[src/rtl/filter_pipe_if.sv]
// Producer/consumer bundle for filter_pipe: input item, output item,
// flush request and in-flight count. The slave modport is the pipe
// itself; the master modport is whoever drives and consumes it.
interface filter_pipe_if #(
    parameter int WIDTH  = 16,
    parameter int STAGES = 2
);
    localparam int CW = $clog2(STAGES + 1);

    logic [WIDTH-1:0] io_x_data;
    logic             io_x_parity;
    logic             io_x_valid;
    logic             io_x_ready;
    logic             io_flush;
    logic [WIDTH-1:0] io_y_data;
    logic             io_y_parity;
    logic             io_y_valid;
    logic             io_y_ready;
    logic [CW-1:0]    io_count;

    modport slave (
        input  io_x_data,
        input  io_x_parity,
        input  io_x_valid,
        input  io_flush,
        input  io_y_ready,
        output io_x_ready,
        output io_y_data,
        output io_y_parity,
        output io_y_valid,
        output io_count
    );

    modport master (
        output io_x_data,
        output io_x_parity,
        output io_x_valid,
        output io_flush,
        output io_y_ready,
        input  io_x_ready,
        input  io_y_data,
        input  io_y_parity,
        input  io_y_valid,
        input  io_count
    );
endinterface

[src/rtl/filter_pipe.sv]
// Elastic chain of STAGES registered filter stages. Each stage rotates
// the (WIDTH+1)-bit word {data,parity} left by one, so the whole pipe
// rotates it by STAGES. Every stage has its own valid bit; a stage loads
// whenever it is empty or the stage after it is loading, which lets
// bubbles collapse while the consumer stalls. A flush empties the pipe
// without touching data/parity registers.
module filter_pipe #(
    parameter int WIDTH  = 16,
    parameter int STAGES = 2
) (
    input  logic          clk,
    input  logic          reset,
    filter_pipe_if.slave  io
);
    localparam int CW = $clog2(STAGES + 1);
    localparam logic [CW-1:0] ONE_C = CW'(1'b1);

    // One filter step: {d,p} rotated left by one bit.
    // Result layout is {d', p'}.
    function automatic logic [WIDTH:0] stage_xform(
        input logic [WIDTH-1:0] d,
        input logic             p
    );
        return {d[WIDTH-2:0], p, d[WIDTH-1]};
    endfunction

    logic [STAGES-1:0]            v_q;
    logic [STAGES-1:0]            v_d;
    logic [STAGES-1:0][WIDTH-1:0] data_q;
    logic [STAGES-1:0][WIDTH-1:0] data_d;
    logic [STAGES-1:0]            parity_q;
    logic [STAGES-1:0]            parity_d;
    logic [CW-1:0]                count_q;
    logic [CW-1:0]                count_d;

    logic [STAGES-1:0]            en_s;
    logic [STAGES-1:0]            up_valid_s;
    logic [STAGES-1:0][WIDTH-1:0] up_data_s;
    logic [STAGES-1:0]            up_parity_s;
    logic                         x_hs_s;
    logic                         y_hs_s;

    // Load enables: stage k may load unless it and every stage after it
    // are full while the consumer is stalled.
    always_comb begin
        logic all_full;
        all_full = 1'b1;
        en_s     = '0;
        for (int k = STAGES - 1; k >= 0; k--) begin
            all_full = all_full & v_q[k];
            en_s[k]  = io.io_y_ready | ~all_full;
        end
    end

    // Stage inputs: stage 0 from the producer, others from the previous stage.
    always_comb begin
        up_valid_s     = '0;
        up_data_s      = '0;
        up_parity_s    = '0;
        up_valid_s[0]  = io.io_x_valid & ~io.io_flush;
        up_data_s[0]   = io.io_x_data;
        up_parity_s[0] = io.io_x_parity;
        for (int k = 1; k < STAGES; k++) begin
            up_valid_s[k]  = v_q[k-1];
            up_data_s[k]   = data_q[k-1];
            up_parity_s[k] = parity_q[k-1];
        end
    end

    assign x_hs_s = io.io_x_valid & io.io_x_ready;
    assign y_hs_s = v_q[STAGES-1] & io.io_y_ready;

    // Next state of every stage's valid, data and parity registers.
    always_comb begin
        logic [WIDTH:0] xf;
        v_d      = v_q;
        data_d   = data_q;
        parity_d = parity_q;
        xf       = '0;
        for (int k = 0; k < STAGES; k++) begin
            xf = stage_xform(up_data_s[k], up_parity_s[k]);
            if (io.io_flush) begin
                v_d[k] = 1'b0;
            end else if (en_s[k]) begin
                v_d[k] = up_valid_s[k];
                if (up_valid_s[k]) begin
                    data_d[k]   = xf[WIDTH:1];
                    parity_d[k] = xf[0];
                end else begin
                    data_d[k]   = data_q[k];
                    parity_d[k] = parity_q[k];
                end
            end else begin
                v_d[k] = v_q[k];
            end
        end
    end

    // In-flight count: +1 on accept, -1 on emit, cleared by flush.
    always_comb begin
        count_d = count_q;
        if (io.io_flush) begin
            count_d = '0;
        end else begin
            case ({x_hs_s, y_hs_s})
                2'b10:   count_d = count_q + ONE_C;
                2'b01:   count_d = count_q - ONE_C;
                default: count_d = count_q;
            endcase
        end
    end

    // Pipeline state registers with asynchronous active-low reset.
    always_ff @(posedge clk or negedge reset) begin
        if (!reset) begin
            v_q      <= '0;
            data_q   <= '0;
            parity_q <= '0;
            count_q  <= '0;
        end else begin
            v_q      <= v_d;
            data_q   <= data_d;
            parity_q <= parity_d;
            count_q  <= count_d;
        end
    end

    assign io.io_x_ready  = en_s[0] & ~io.io_flush;
    assign io.io_y_valid  = v_q[STAGES-1];
    assign io.io_y_data   = data_q[STAGES-1];
    assign io.io_y_parity = parity_q[STAGES-1];
    assign io.io_count    = count_q;

endmodule

[src/flat_wrapper.sv]
// flat-port wrapper written by rule: the top's interface ports become plain ports
module filter_pipe_flat 
#(
    parameter int WIDTH  = 16,
    parameter int STAGES = 2
)
  (clk, reset, io_io_x_data, io_io_x_parity, io_io_x_valid, io_io_flush, io_io_y_ready, io_io_x_ready, io_io_y_data, io_io_y_parity, io_io_y_valid, io_io_count);
  filter_pipe_if #(.WIDTH(WIDTH), .STAGES(STAGES)) io_i ();
  input  logic clk;
  input  logic reset;
  input wire logic [$bits(io_i.io_x_data)-1:0] io_io_x_data;
  input wire logic [$bits(io_i.io_x_parity)-1:0] io_io_x_parity;
  input wire logic [$bits(io_i.io_x_valid)-1:0] io_io_x_valid;
  input wire logic [$bits(io_i.io_flush)-1:0] io_io_flush;
  input wire logic [$bits(io_i.io_y_ready)-1:0] io_io_y_ready;
  output wire logic [$bits(io_i.io_x_ready)-1:0] io_io_x_ready;
  output wire logic [$bits(io_i.io_y_data)-1:0] io_io_y_data;
  output wire logic [$bits(io_i.io_y_parity)-1:0] io_io_y_parity;
  output wire logic [$bits(io_i.io_y_valid)-1:0] io_io_y_valid;
  output wire logic [$bits(io_i.io_count)-1:0] io_io_count;
  assign io_i.io_x_data = io_io_x_data;
  assign io_i.io_x_parity = io_io_x_parity;
  assign io_i.io_x_valid = io_io_x_valid;
  assign io_i.io_flush = io_io_flush;
  assign io_i.io_y_ready = io_io_y_ready;
  assign io_io_x_ready = io_i.io_x_ready;
  assign io_io_y_data = io_i.io_y_data;
  assign io_io_y_parity = io_i.io_y_parity;
  assign io_io_y_valid = io_i.io_y_valid;
  assign io_io_count = io_i.io_count;
  filter_pipe #(.WIDTH(WIDTH), .STAGES(STAGES)) u_core (.clk(clk), .reset(reset), .io(io_i));
endmodule
[config.mk]
export PLATFORM = asap7
export DESIGN_NAME = filter_pipe_flat
export DESIGN_NICKNAME = d
export VERILOG_FILES = /design/src/rtl/filter_pipe_if.sv /design/src/rtl/filter_pipe.sv /design/src/flat_wrapper.sv
export SDC_FILE = /design/constraint.sdc
export NUM_CORES = 1
export LEC_CHECK = 0
export BUFFER_PORTS_ARGS = -buffer_cell BUFx4_ASAP7_75t_R
export CORE_AREA = 0.8 0.8 10.8 11.9
export CORNER = BC
export DETAILED_ROUTE_END_ITERATION = 10
export DIE_AREA = 0 0 11.6 12.7
export GPL_ROUTABILITY_DRIVEN = 0
export GPL_TIMING_DRIVEN = 0
export HOLD_SLACK_MARGIN = 5.0
export PLACE_DENSITY = 0.5
export REMOVE_ABC_BUFFERS = 1
export SYNTH_ARGS = -nofsm -noshare
export SYNTH_HDL_FRONTEND = slang
export SYNTH_SLANG_ARGS = --single-unit
export TNS_END_PERCENT = 30
[constraint.sdc]
# times in ps, capacitances in fF
create_clock -name clk -period 140 [get_ports clk]
set_input_delay 21 -clock clk [delete_from_list [all_inputs] [get_ports clk]]
set_output_delay 21 -clock clk [all_outputs]
set_load 3 [all_outputs]
# --- Word level (Yosys, flattened, before mapping) ---
# Index checks and enable logic that the tools add are counted.
op_classes:
  n_addsub: 2
  mul: 0
  n_div: 0
  order_cmp: 0
  n_eq_ne: 2
  shifts: 0
  mux: 6
  bitwise: 10
  reduce_logical: 5
ops:
  columns: ["op", "count"]
  rows:
  - ["AND reduction 3 bit", 2]
  - ["bitwise AND 1 bit", 5]
  - ["2-to-1 mux 1 bit", 4]
  - ["case mux 2 bit (2 select lines)", 1]
  - ["nonzero test 2 bit", 2]
  - ["inverter 1 bit", 3]
  - ["nonzero test 3 bit", 1]
  - ["adder 2 x 1 -> 2 bit (second input constant)", 1]
  - ["== test 2 x 1 -> 1 bit (second input constant)", 1]
  - ["== test 2 bit (second input constant)", 1]
  - ["2-to-1 mux 2 bit", 1]
  - ["bitwise OR 1 bit", 2]
  - ["subtractor 2 x 1 -> 2 bit (second input constant)", 1]
totals:
  regBits: 38
  latchBits: 0
  mem_bits_rw: 0
  rom_bits: 0
  inputBits: 22
  word_cells: 32
  mem_count: 0

# --- Longest topological paths before layout ---
# Gate-level depths: netlist of run 1.
depth:
  ltp_word: 8
  ltp_mapped: 6
  ltp_nobuf: 4

# --- Worst setup path after synthesis of run 1 ---
# No wires, ideal clock.
synth_timing:
  path_kind: "register to register"
  start: "register u_core.v_q[1]"
  end: "register u_core.data_q[0] (netlist name)"
  t_arrival_ps: 152.5
  path_slack_ps: -27.1
  path_stages_with_launch: 7
  n_path_buf: 2
  period_less_slack_ps: 167.1
  cell_sequence: "DFFASRHQNx1 > OR3x2 > AND3x1 > BUFx6f > BUFx6f > NOR2x1 > AO21x2"
synth_between:
  elab_chain_len: 4
synth_rtl:
  columns: ["item", "line_no", "text"]
  rows:
  - ["start, declared", "filter_pipe.sv:27", "logic [STAGES-1:0] v_q;"]
  - ["start signal, assigned", "filter_pipe.sv:121", "v_q <= v_d;"]
  - ["bitwise AND 1 bit", "filter_pipe.sv:50", "all_full = all_full & v_q[k];"]
  - ["inverter 1 bit", "filter_pipe.sv:51", "en_s[k] = io.io_y_ready | ~all_full;"]
  - ["bitwise OR 1 bit", "filter_pipe.sv:51", null]
  - ["AND reduction 3 bit (no line)", null, null]
  - ["end signal, assigned", "filter_pipe.sv:122", "data_q <= data_d;"]
  - ["end, declared", "filter_pipe.sv:29", "logic [STAGES-1:0][WIDTH-1:0] data_q;"]
# Every way passes these cells.
# A chain may end at the register's enable or synchronous reset.

# --- Final worst setup path of run 1 ---
layout_timing:
  start: "register u_core.v_q[1]"
  end: "register u_core.data_q, in the netlist u_core.io.io_y_data[3]"
layout_between:
  elab_chain_len: 3
layout_rtl:
  columns: ["item", "line_no"]
  rows:
  - ["inverter 1 bit", "filter_pipe.sv:51"]
  - ["bitwise OR 1 bit", "filter_pipe.sv:51"]
  - ["AND reduction 3 bit (no line)", null]
# Every way passes these cells.

==> results of run 1 <==
## cell type report
| class | count | area, um2 |
|---|---|---|
| fill | 527 | 72.89 |
| inverter | 24 | 1.166 |
| sequential | 38 | 14.41 |
| tap | 82 | 2.391 |
| timing repair buffer | 77 | 7.450 |
| clock buffer | 8 | 0.9914 |
| multi-input combinational | 92 | 9.637 |
| tie | 38 | 1.662 |
## path summary, 6_finish.rpt
| kind | end | slack, ps | cells after the start |
|---|---|---|---|
| max in group asynchronous | u_core.io.io_y_data[13] | 82 | 4 |
| hold / removal | u_core.io.io_y_data[5] | 7 | 3 |
| min in group clk | u_core.v_q[1] | 7 | 3 |
| setup / recovery | u_core.io.io_y_data[3] | -28 | 6 |
| setup reg to reg | u_core.io.io_y_data[3] | -28 | 6 |
| hold reg to reg | u_core.io.io_y_data[2] | 47 | 2 |
## synthesized netlist by cell type
| cell | number | area share (%) |
|---|---|---|
| OA21x2 | 19 | 7.3 |
| AO221x1 | 1 | 0.55 |
| OR3x1 | 1 | 0.33 |
| AOI21x1 | 1 | 0.44 |
| BUFx6f | 5 | 2.8 |
| AND3x1 | 3 | 0.99 |
| NAND2x1 | 17 | 5.6 |
| OR4x1 | 1 | 0.39 |
| AND2x2 | 1 | 0.33 |
| AO21x1 | 5 | 1.7 |
| AO21x2 | 13 | 5.0 |
| AND5x1 | 1 | 0.44 |
| OR3x2 | 1 | 0.39 |
| BUFx4f | 1 | 0.44 |
| INVx3 | 1 | 0.28 |
| AND4x1 | 1 | 0.39 |
| INVx1 | 22 | 3.6 |
| OAI21x1 | 1 | 0.44 |
| INVx2 | 1 | 0.22 |
| BUFx12f | 1 | 0.99 |
| NOR2x1 | 19 | 6.3 |
| DFFASRHQNx1 | 38 | 54 |
| BUFx3 | 2 | 0.66 |
| BUFx2 | 16 | 4.4 |
| OA211x2 | 2 | 0.88 |
| NAND3x1 | 1 | 0.61 |
| TIEHIx1 | 1 | 0.17 |
## flip-flops by register name, summed over array words and instances, names as in the netlist
signal,flops
u_core.data_q,16
u_core.io.io_count,2
u_core.io.io_y_data,16
u_core.parity_q,2
u_core.v_q,2
## kinds of logic after synthesis
family	share of synthesized area, %
DFF	54.41
other	0.1652
AOI/OAI and AO/OA	16.30
buffers and inverters	13.38
and+or+nand+nor	15.75
## metal layers
layer	routed length (um)	up-vias	GRT usage (%)
M7	0	-	0
M1	-	707	-
M6	0	0	0
M3	281	92	10.06
M4	34	27	1.487
M2	264	1035	12.48
M5	25	0	2.182
## per-stage QoR
stage               instances  worst slack, ps  hold WS [ps]
floorplan                 188           -74.66         4.097
global placement          312           -102.8         34.41
detailed placement        312           -103.9         34.52
CTS                       358           -30.65         5.006
global route              359           -33.23         5.280
finish                    359           -27.85         6.534
## repair_timing
| action | 4_1_cts | 5_1_grt |
|---|---|---|
| cloned | 4 | 0 |
| setup buffers | 10 | 2 |
| pin swaps | 9 | 4 |
| hold endpoints to repair | 58 | 0 |
| gates resized for setup | 15 | 19 |
| setup endpoints to repair | 39 | 46 |
| hold buffers | 24 | 0 |
## worst max-delay path, delay by kind of cell, from the launching register on
kind,cells,cell delay (ps)
DFF,1,45
buffers and inverters,3,52
AOI/OAI and AO/OA,2,43
and+or+nand+nor,1,11
## power by group through the flow
stage	combinational [uW]	sequential [uW]	clock (uW)
floorplan	204	481	0
global placement	330	484	0
detailed placement	330	484	0
CTS	366	474	327
global route	390	481	337
finish	371	478	315
==> impl_metrics.ini, run 1 <==
[status]
status = finished with violations
violations_in_the_final_reports = setup timing

[synth]
distinct_cell_type_count_after_synthesis = 27
post_synth.cell_area_avg_um2 = 0.1504
post_synth_instance_area_um2 = 26.48
yosys_register_bits = 38
yosys_warnings = 1
ys_seq_area_share_pct = 54.41
synth_cells = 176

[floorplanning]
die_area_um2 = 147.3
fp.coreArea_um2 = 110.6
floorplan.initialDensity_pct = 23.94
io-pin-count = 43
fp.dieH_um = 12.70
placement_rows = 41
floorplan.die.width_um = 11.60

[setup_path]
critical_path.max_stage_delay_ps = 45
critical_path_arrival_ps = 197
worst-path-max-fanout = 8
timing.critical_path.from = u_core.v_q[1]
r2r-start = u_core.v_q[1]
critical_path.cell_chain = BUFx3, BUFx6f, OA211x2, BUFx6f, NAND2x2, OA21x2
setup.worst_path.start_class = flip-flop
worstPathRequired_ps = 169
crit_path_end_kind = flip-flop
critical_path_top_delay_cell = DFFASRHQNx1
critical_path_class = flip-flop to flip-flop
critical-path-top-cell-by-count = BUFx6f

[power_and_ir_drop]
cellLeakagePower_uw = 0.01920
power_uw = 1164
power_frac_clock_pct = 27.1
sw_frac_of_total_pct = 30.10
cell_internal_pwr_uw = 813.4
power_frac_seq_pct = 41.0
p_switching_uw = 350.2
comb_power_share_pct = 31.9
powerDensity_mw_per_mm2 = 30860
irDropWorstVdd_mv = 6.824

[place]
post_dp_cell_area_um2 = 32.32
half_perimeter_wire_length_after_placement_um = 287.7
port_buffers = 42

[sta]
timing_hold_violations_final = 0
rsz0062_at_grt = yes
drv_slew = 0
final.min_clock_period_ps = 167.8
timing.final.crit_share_pct = 119.9
final_critical_path_setup_slack_ps = -27.85
worst_slew_pin_slew_ps = 59.53
setup-tns-final_ps = -785.4
timing.clock.skew_ps = 2.241
setup_viol_count_final = 41
max_freq_mhz = 5958
slew-limit-headroom_pct = 81.40

[cells_and_area]
antenna_cells_inserted = 0
layout.cells.most_common_list = BUFx4 (38), DFFASRHQNx1 (38), TIEHIx1 (38)
finish.net_count = 298
flow.area_growth_from_synthesis_pct = 42.40
utilization_pct = 34.09
drive_above_1_share_pct = 49.46
fin_area_um2 = 37.70

[global_route]
pin_count_of_the_biggest_net_entering_global_routing = 22
groute.usage.overall_pct = 5.320
globalRouteOverflowTotal = 0
grt_first_pass_wirelength_um = 949
via_count_of_the_first_global_routing_pass = 1789

[clock_tree]
insertion_delay_ps = 42
numClockSinks = 38
clock_path_buffers = 2
cts_tree = done
htreeDepth = 2
path_clk_slew_ps = 18
ctsRootBufferMaster = BUFx4
cts_inserted_buffers = 5

[routing]
first_pass_iters = 2
drt_drc_violations_left = 0
route.detailed.wl_per_inst_um = 1.685
postRouteWirelength_um = 605
antenna_left = 0
first_iter_violations = 29
vias = 1861
routed_via_density = 5.184

[job]
drv.max_cap_violation_count = 0

[hold_path]
class_of_the_tightest_hold_or_removal_check = input pin to async pin
Note: power is estimated with default switching activity, not from simulation.
==> inputs of run 2 (changes only) <==
--- a/config.mk
+++ b/config.mk
@@ -15,6 +15,7 @@
 export HOLD_SLACK_MARGIN = 5.0
 export PLACE_DENSITY = 0.5
 export REMOVE_ABC_BUFFERS = 1
+export SLEW_MARGIN = 30
 export SYNTH_ARGS = -nofsm -noshare
 export SYNTH_HDL_FRONTEND = slang
 export SYNTH_SLANG_ARGS = --single-unit
==> constraint.sdc (replaced) <==
# times in ps, capacitances in fF
create_clock -name clk -period 200 [get_ports clk]
set_input_delay 30 -clock clk [delete_from_list [all_inputs] [get_ports clk]]
set_output_delay 30 -clock clk [all_outputs]
set_load 3 [all_outputs]
==> impl_metrics.ini, run 2 (synthesis gave the netlist of run 1 again) <==
[routing]
postRouteWirelength_um = 457
vias = 1651
first_iter_violations = 32
antenna_left = 0
routed_via_density = 4.943
route.detailed.wl_per_inst_um = 1.368
first_pass_iters = 4
drt_drc_violations_left = 0

[sta]
timing.final.crit_share_pct = 93.86
timing_hold_violations_final = 0
rsz0062_at_grt = no
setup_viol_count_final = 0
worst_slew_pin_slew_ps = 117.4
slew-limit-headroom_pct = 63.31
drv_slew = 0
timing.clock.skew_ps = 1.497
final.min_clock_period_ps = 187.7
max_freq_mhz = 5327
whs_ps = 7.751

[clock_tree]
cts_tree = done
cts_inserted_buffers = 5
numClockSinks = 38
ctsRootBufferMaster = BUFx4
insertion_delay_ps = 41
path_clk_slew_ps = 16
htreeDepth = 2
clock_path_buffers = 2

[cells_and_area]
antenna_cells_inserted = 0
finish.net_count = 275
layout_commonest_cell = BUFx4
drive_above_1_share_pct = 40.48
fin_cells = 334
flow.area_growth_from_synthesis_pct = 30.12
filler_cell_count = 519
layout.cells.most_common_list = BUFx4 (47), DFFASRHQNx1 (38), TIEHIx1 (38)

[setup_path]
worst-path-max-fanout = 34
worstPathRequired_ps = 228
critical_path_top_delay_cell = OA211x2
critical_path_class = flip-flop to flip-flop
critical_path_arrival_ps = 216
critical_path.cell_chain = INVx1, OA211x2, NAND2x1, OA21x2
setup.reg_to_reg.worst_slack_ps = 12
critical_path.max_stage_delay_ps = 70
setup.worst_path.start_class = flip-flop
critical_path_buf_inv_count = 1
cpLargestDelayFamily = compound AO/OA/AOI/OAI gates
crit_path_end_kind = flip-flop

[hold_path]
class_of_the_tightest_hold_or_removal_check = input pin to flip-flop

[power_and_ir_drop]
power_uw = 745.0
cellLeakagePower_uw = 0.01576
irDropWorstVdd_mv = 4.781
powerDensity_mw_per_mm2 = 21620

[job]
drv.max_cap_violation_count = 0

[global_route]
globalRouteOverflowTotal = 0
via_count_of_the_first_global_routing_pass = 1617
grt_first_pass_wirelength_um = 774
groute.usage.overall_pct = 4.143
pin_count_of_the_biggest_net_entering_global_routing = 39

[floorplanning]
fp.dieH_um = 12.70
placement_rows = 41
floorplan.initialDensity_pct = 23.94
floorplan.die.width_um = 11.60
io-pin-count = 43
fp.coreArea_um2 = 110.6
die_area_um2 = 147.3

[place]
dpl.cell_count = 314
half_perimeter_wire_length_after_placement_um = 302.2
port_buffers = 42

[status]
status = completed
[run 2: cell types whose count changed in the layout (fill, tap and decap cells not counted), moves of 2 or more]
cell / delta
BUFx2: -12
INVx1: +3
NAND2x1: +6
BUFx10: +2
INVx2: -2
NAND2x2: -6
BUFx6f: -7
BUFx3: -6
BUFx4: +9
AND3x4: -3
BUFx4f: -6
[run 2: cell type report]
cell class / instances / area [um2] / share of cell area [%]
flip-flops and latches: 38 / 14.41 / 41.81
inverters: 24 / 1.094 / 3.174
clock buffers: 6 / 0.6853 / 1.989
well taps: 82 / 2.391 / 6.940
multi-input cells: 88 / 8.486 / 24.63
tie cells: 38 / 1.662 / 4.824
repair buffers: 58 / 5.730 / 16.63
[run 2: what timing repair did]
| action | CTS | global route |
|---|---|---|
| resized for setup | 0 | 0 |
| hold buffers | 6 | 7 |
| setup buffers | 1 | 0 |
| hold endpoints to repair | 39 | 7 |
| endpoints found under the setup margin | 1 | 0 |
[run 2: final timing paths]
kind	startpoint	endpoint	cells after the start
max in group asynchronous	reset	u_core.v_q[0]	2
min reg2reg	u_core.data_q[15]	u_core.parity_q[1]	2
max reg2reg	u_core.v_q[0]	u_core.io.io_y_data[0]	4
max	u_core.v_q[0]	u_core.io.io_y_data[0]	4
min	io_io_x_data[0]	u_core.data_q[1]	2
min in group asynchronous	reset	u_core.io.io_y_data[0]	2
[run 2: stage by stage]
stage	TNS, ps	utilization, %	setup slack [ps]	cell area [um2]
detailed placement	0	29.60	3.728	32.73
global route	0	31.15	2.666	34.45
CTS	0	30.69	10.22	33.94
global placement	-691.0	29.23	-42.77	32.32
floorplan	-242.3	-	-14.66	25.65
finish	0	31.15	12.29	34.45
[run 2: per-layer routing]
layer  track usage (%)  wire, um  vias to the layer above  share of wire (%)
M4               1.541        34                       25                7.4
M6                   0         0                        0                  0
M2               9.508       194                      897                 42
M1                   -         -                      650                  -
M7                   0         0                        -                  0
M3               7.541       210                       79                 46
M5               1.933        18                        0                3.9
[run 2: worst reg2reg max path, stage by stage, from the launching register on]
cell and delay [ps]:
DFFASRHQNx1 47, INVx1 12, OA211x2 70, NAND2x1 28
OA21x2 18
[run 2: power breakdown]
part | internal [uW] | switching, uW
combinational | 131 | 107
clock | 82.6 | 92.0
sequential | 305 | 26.8
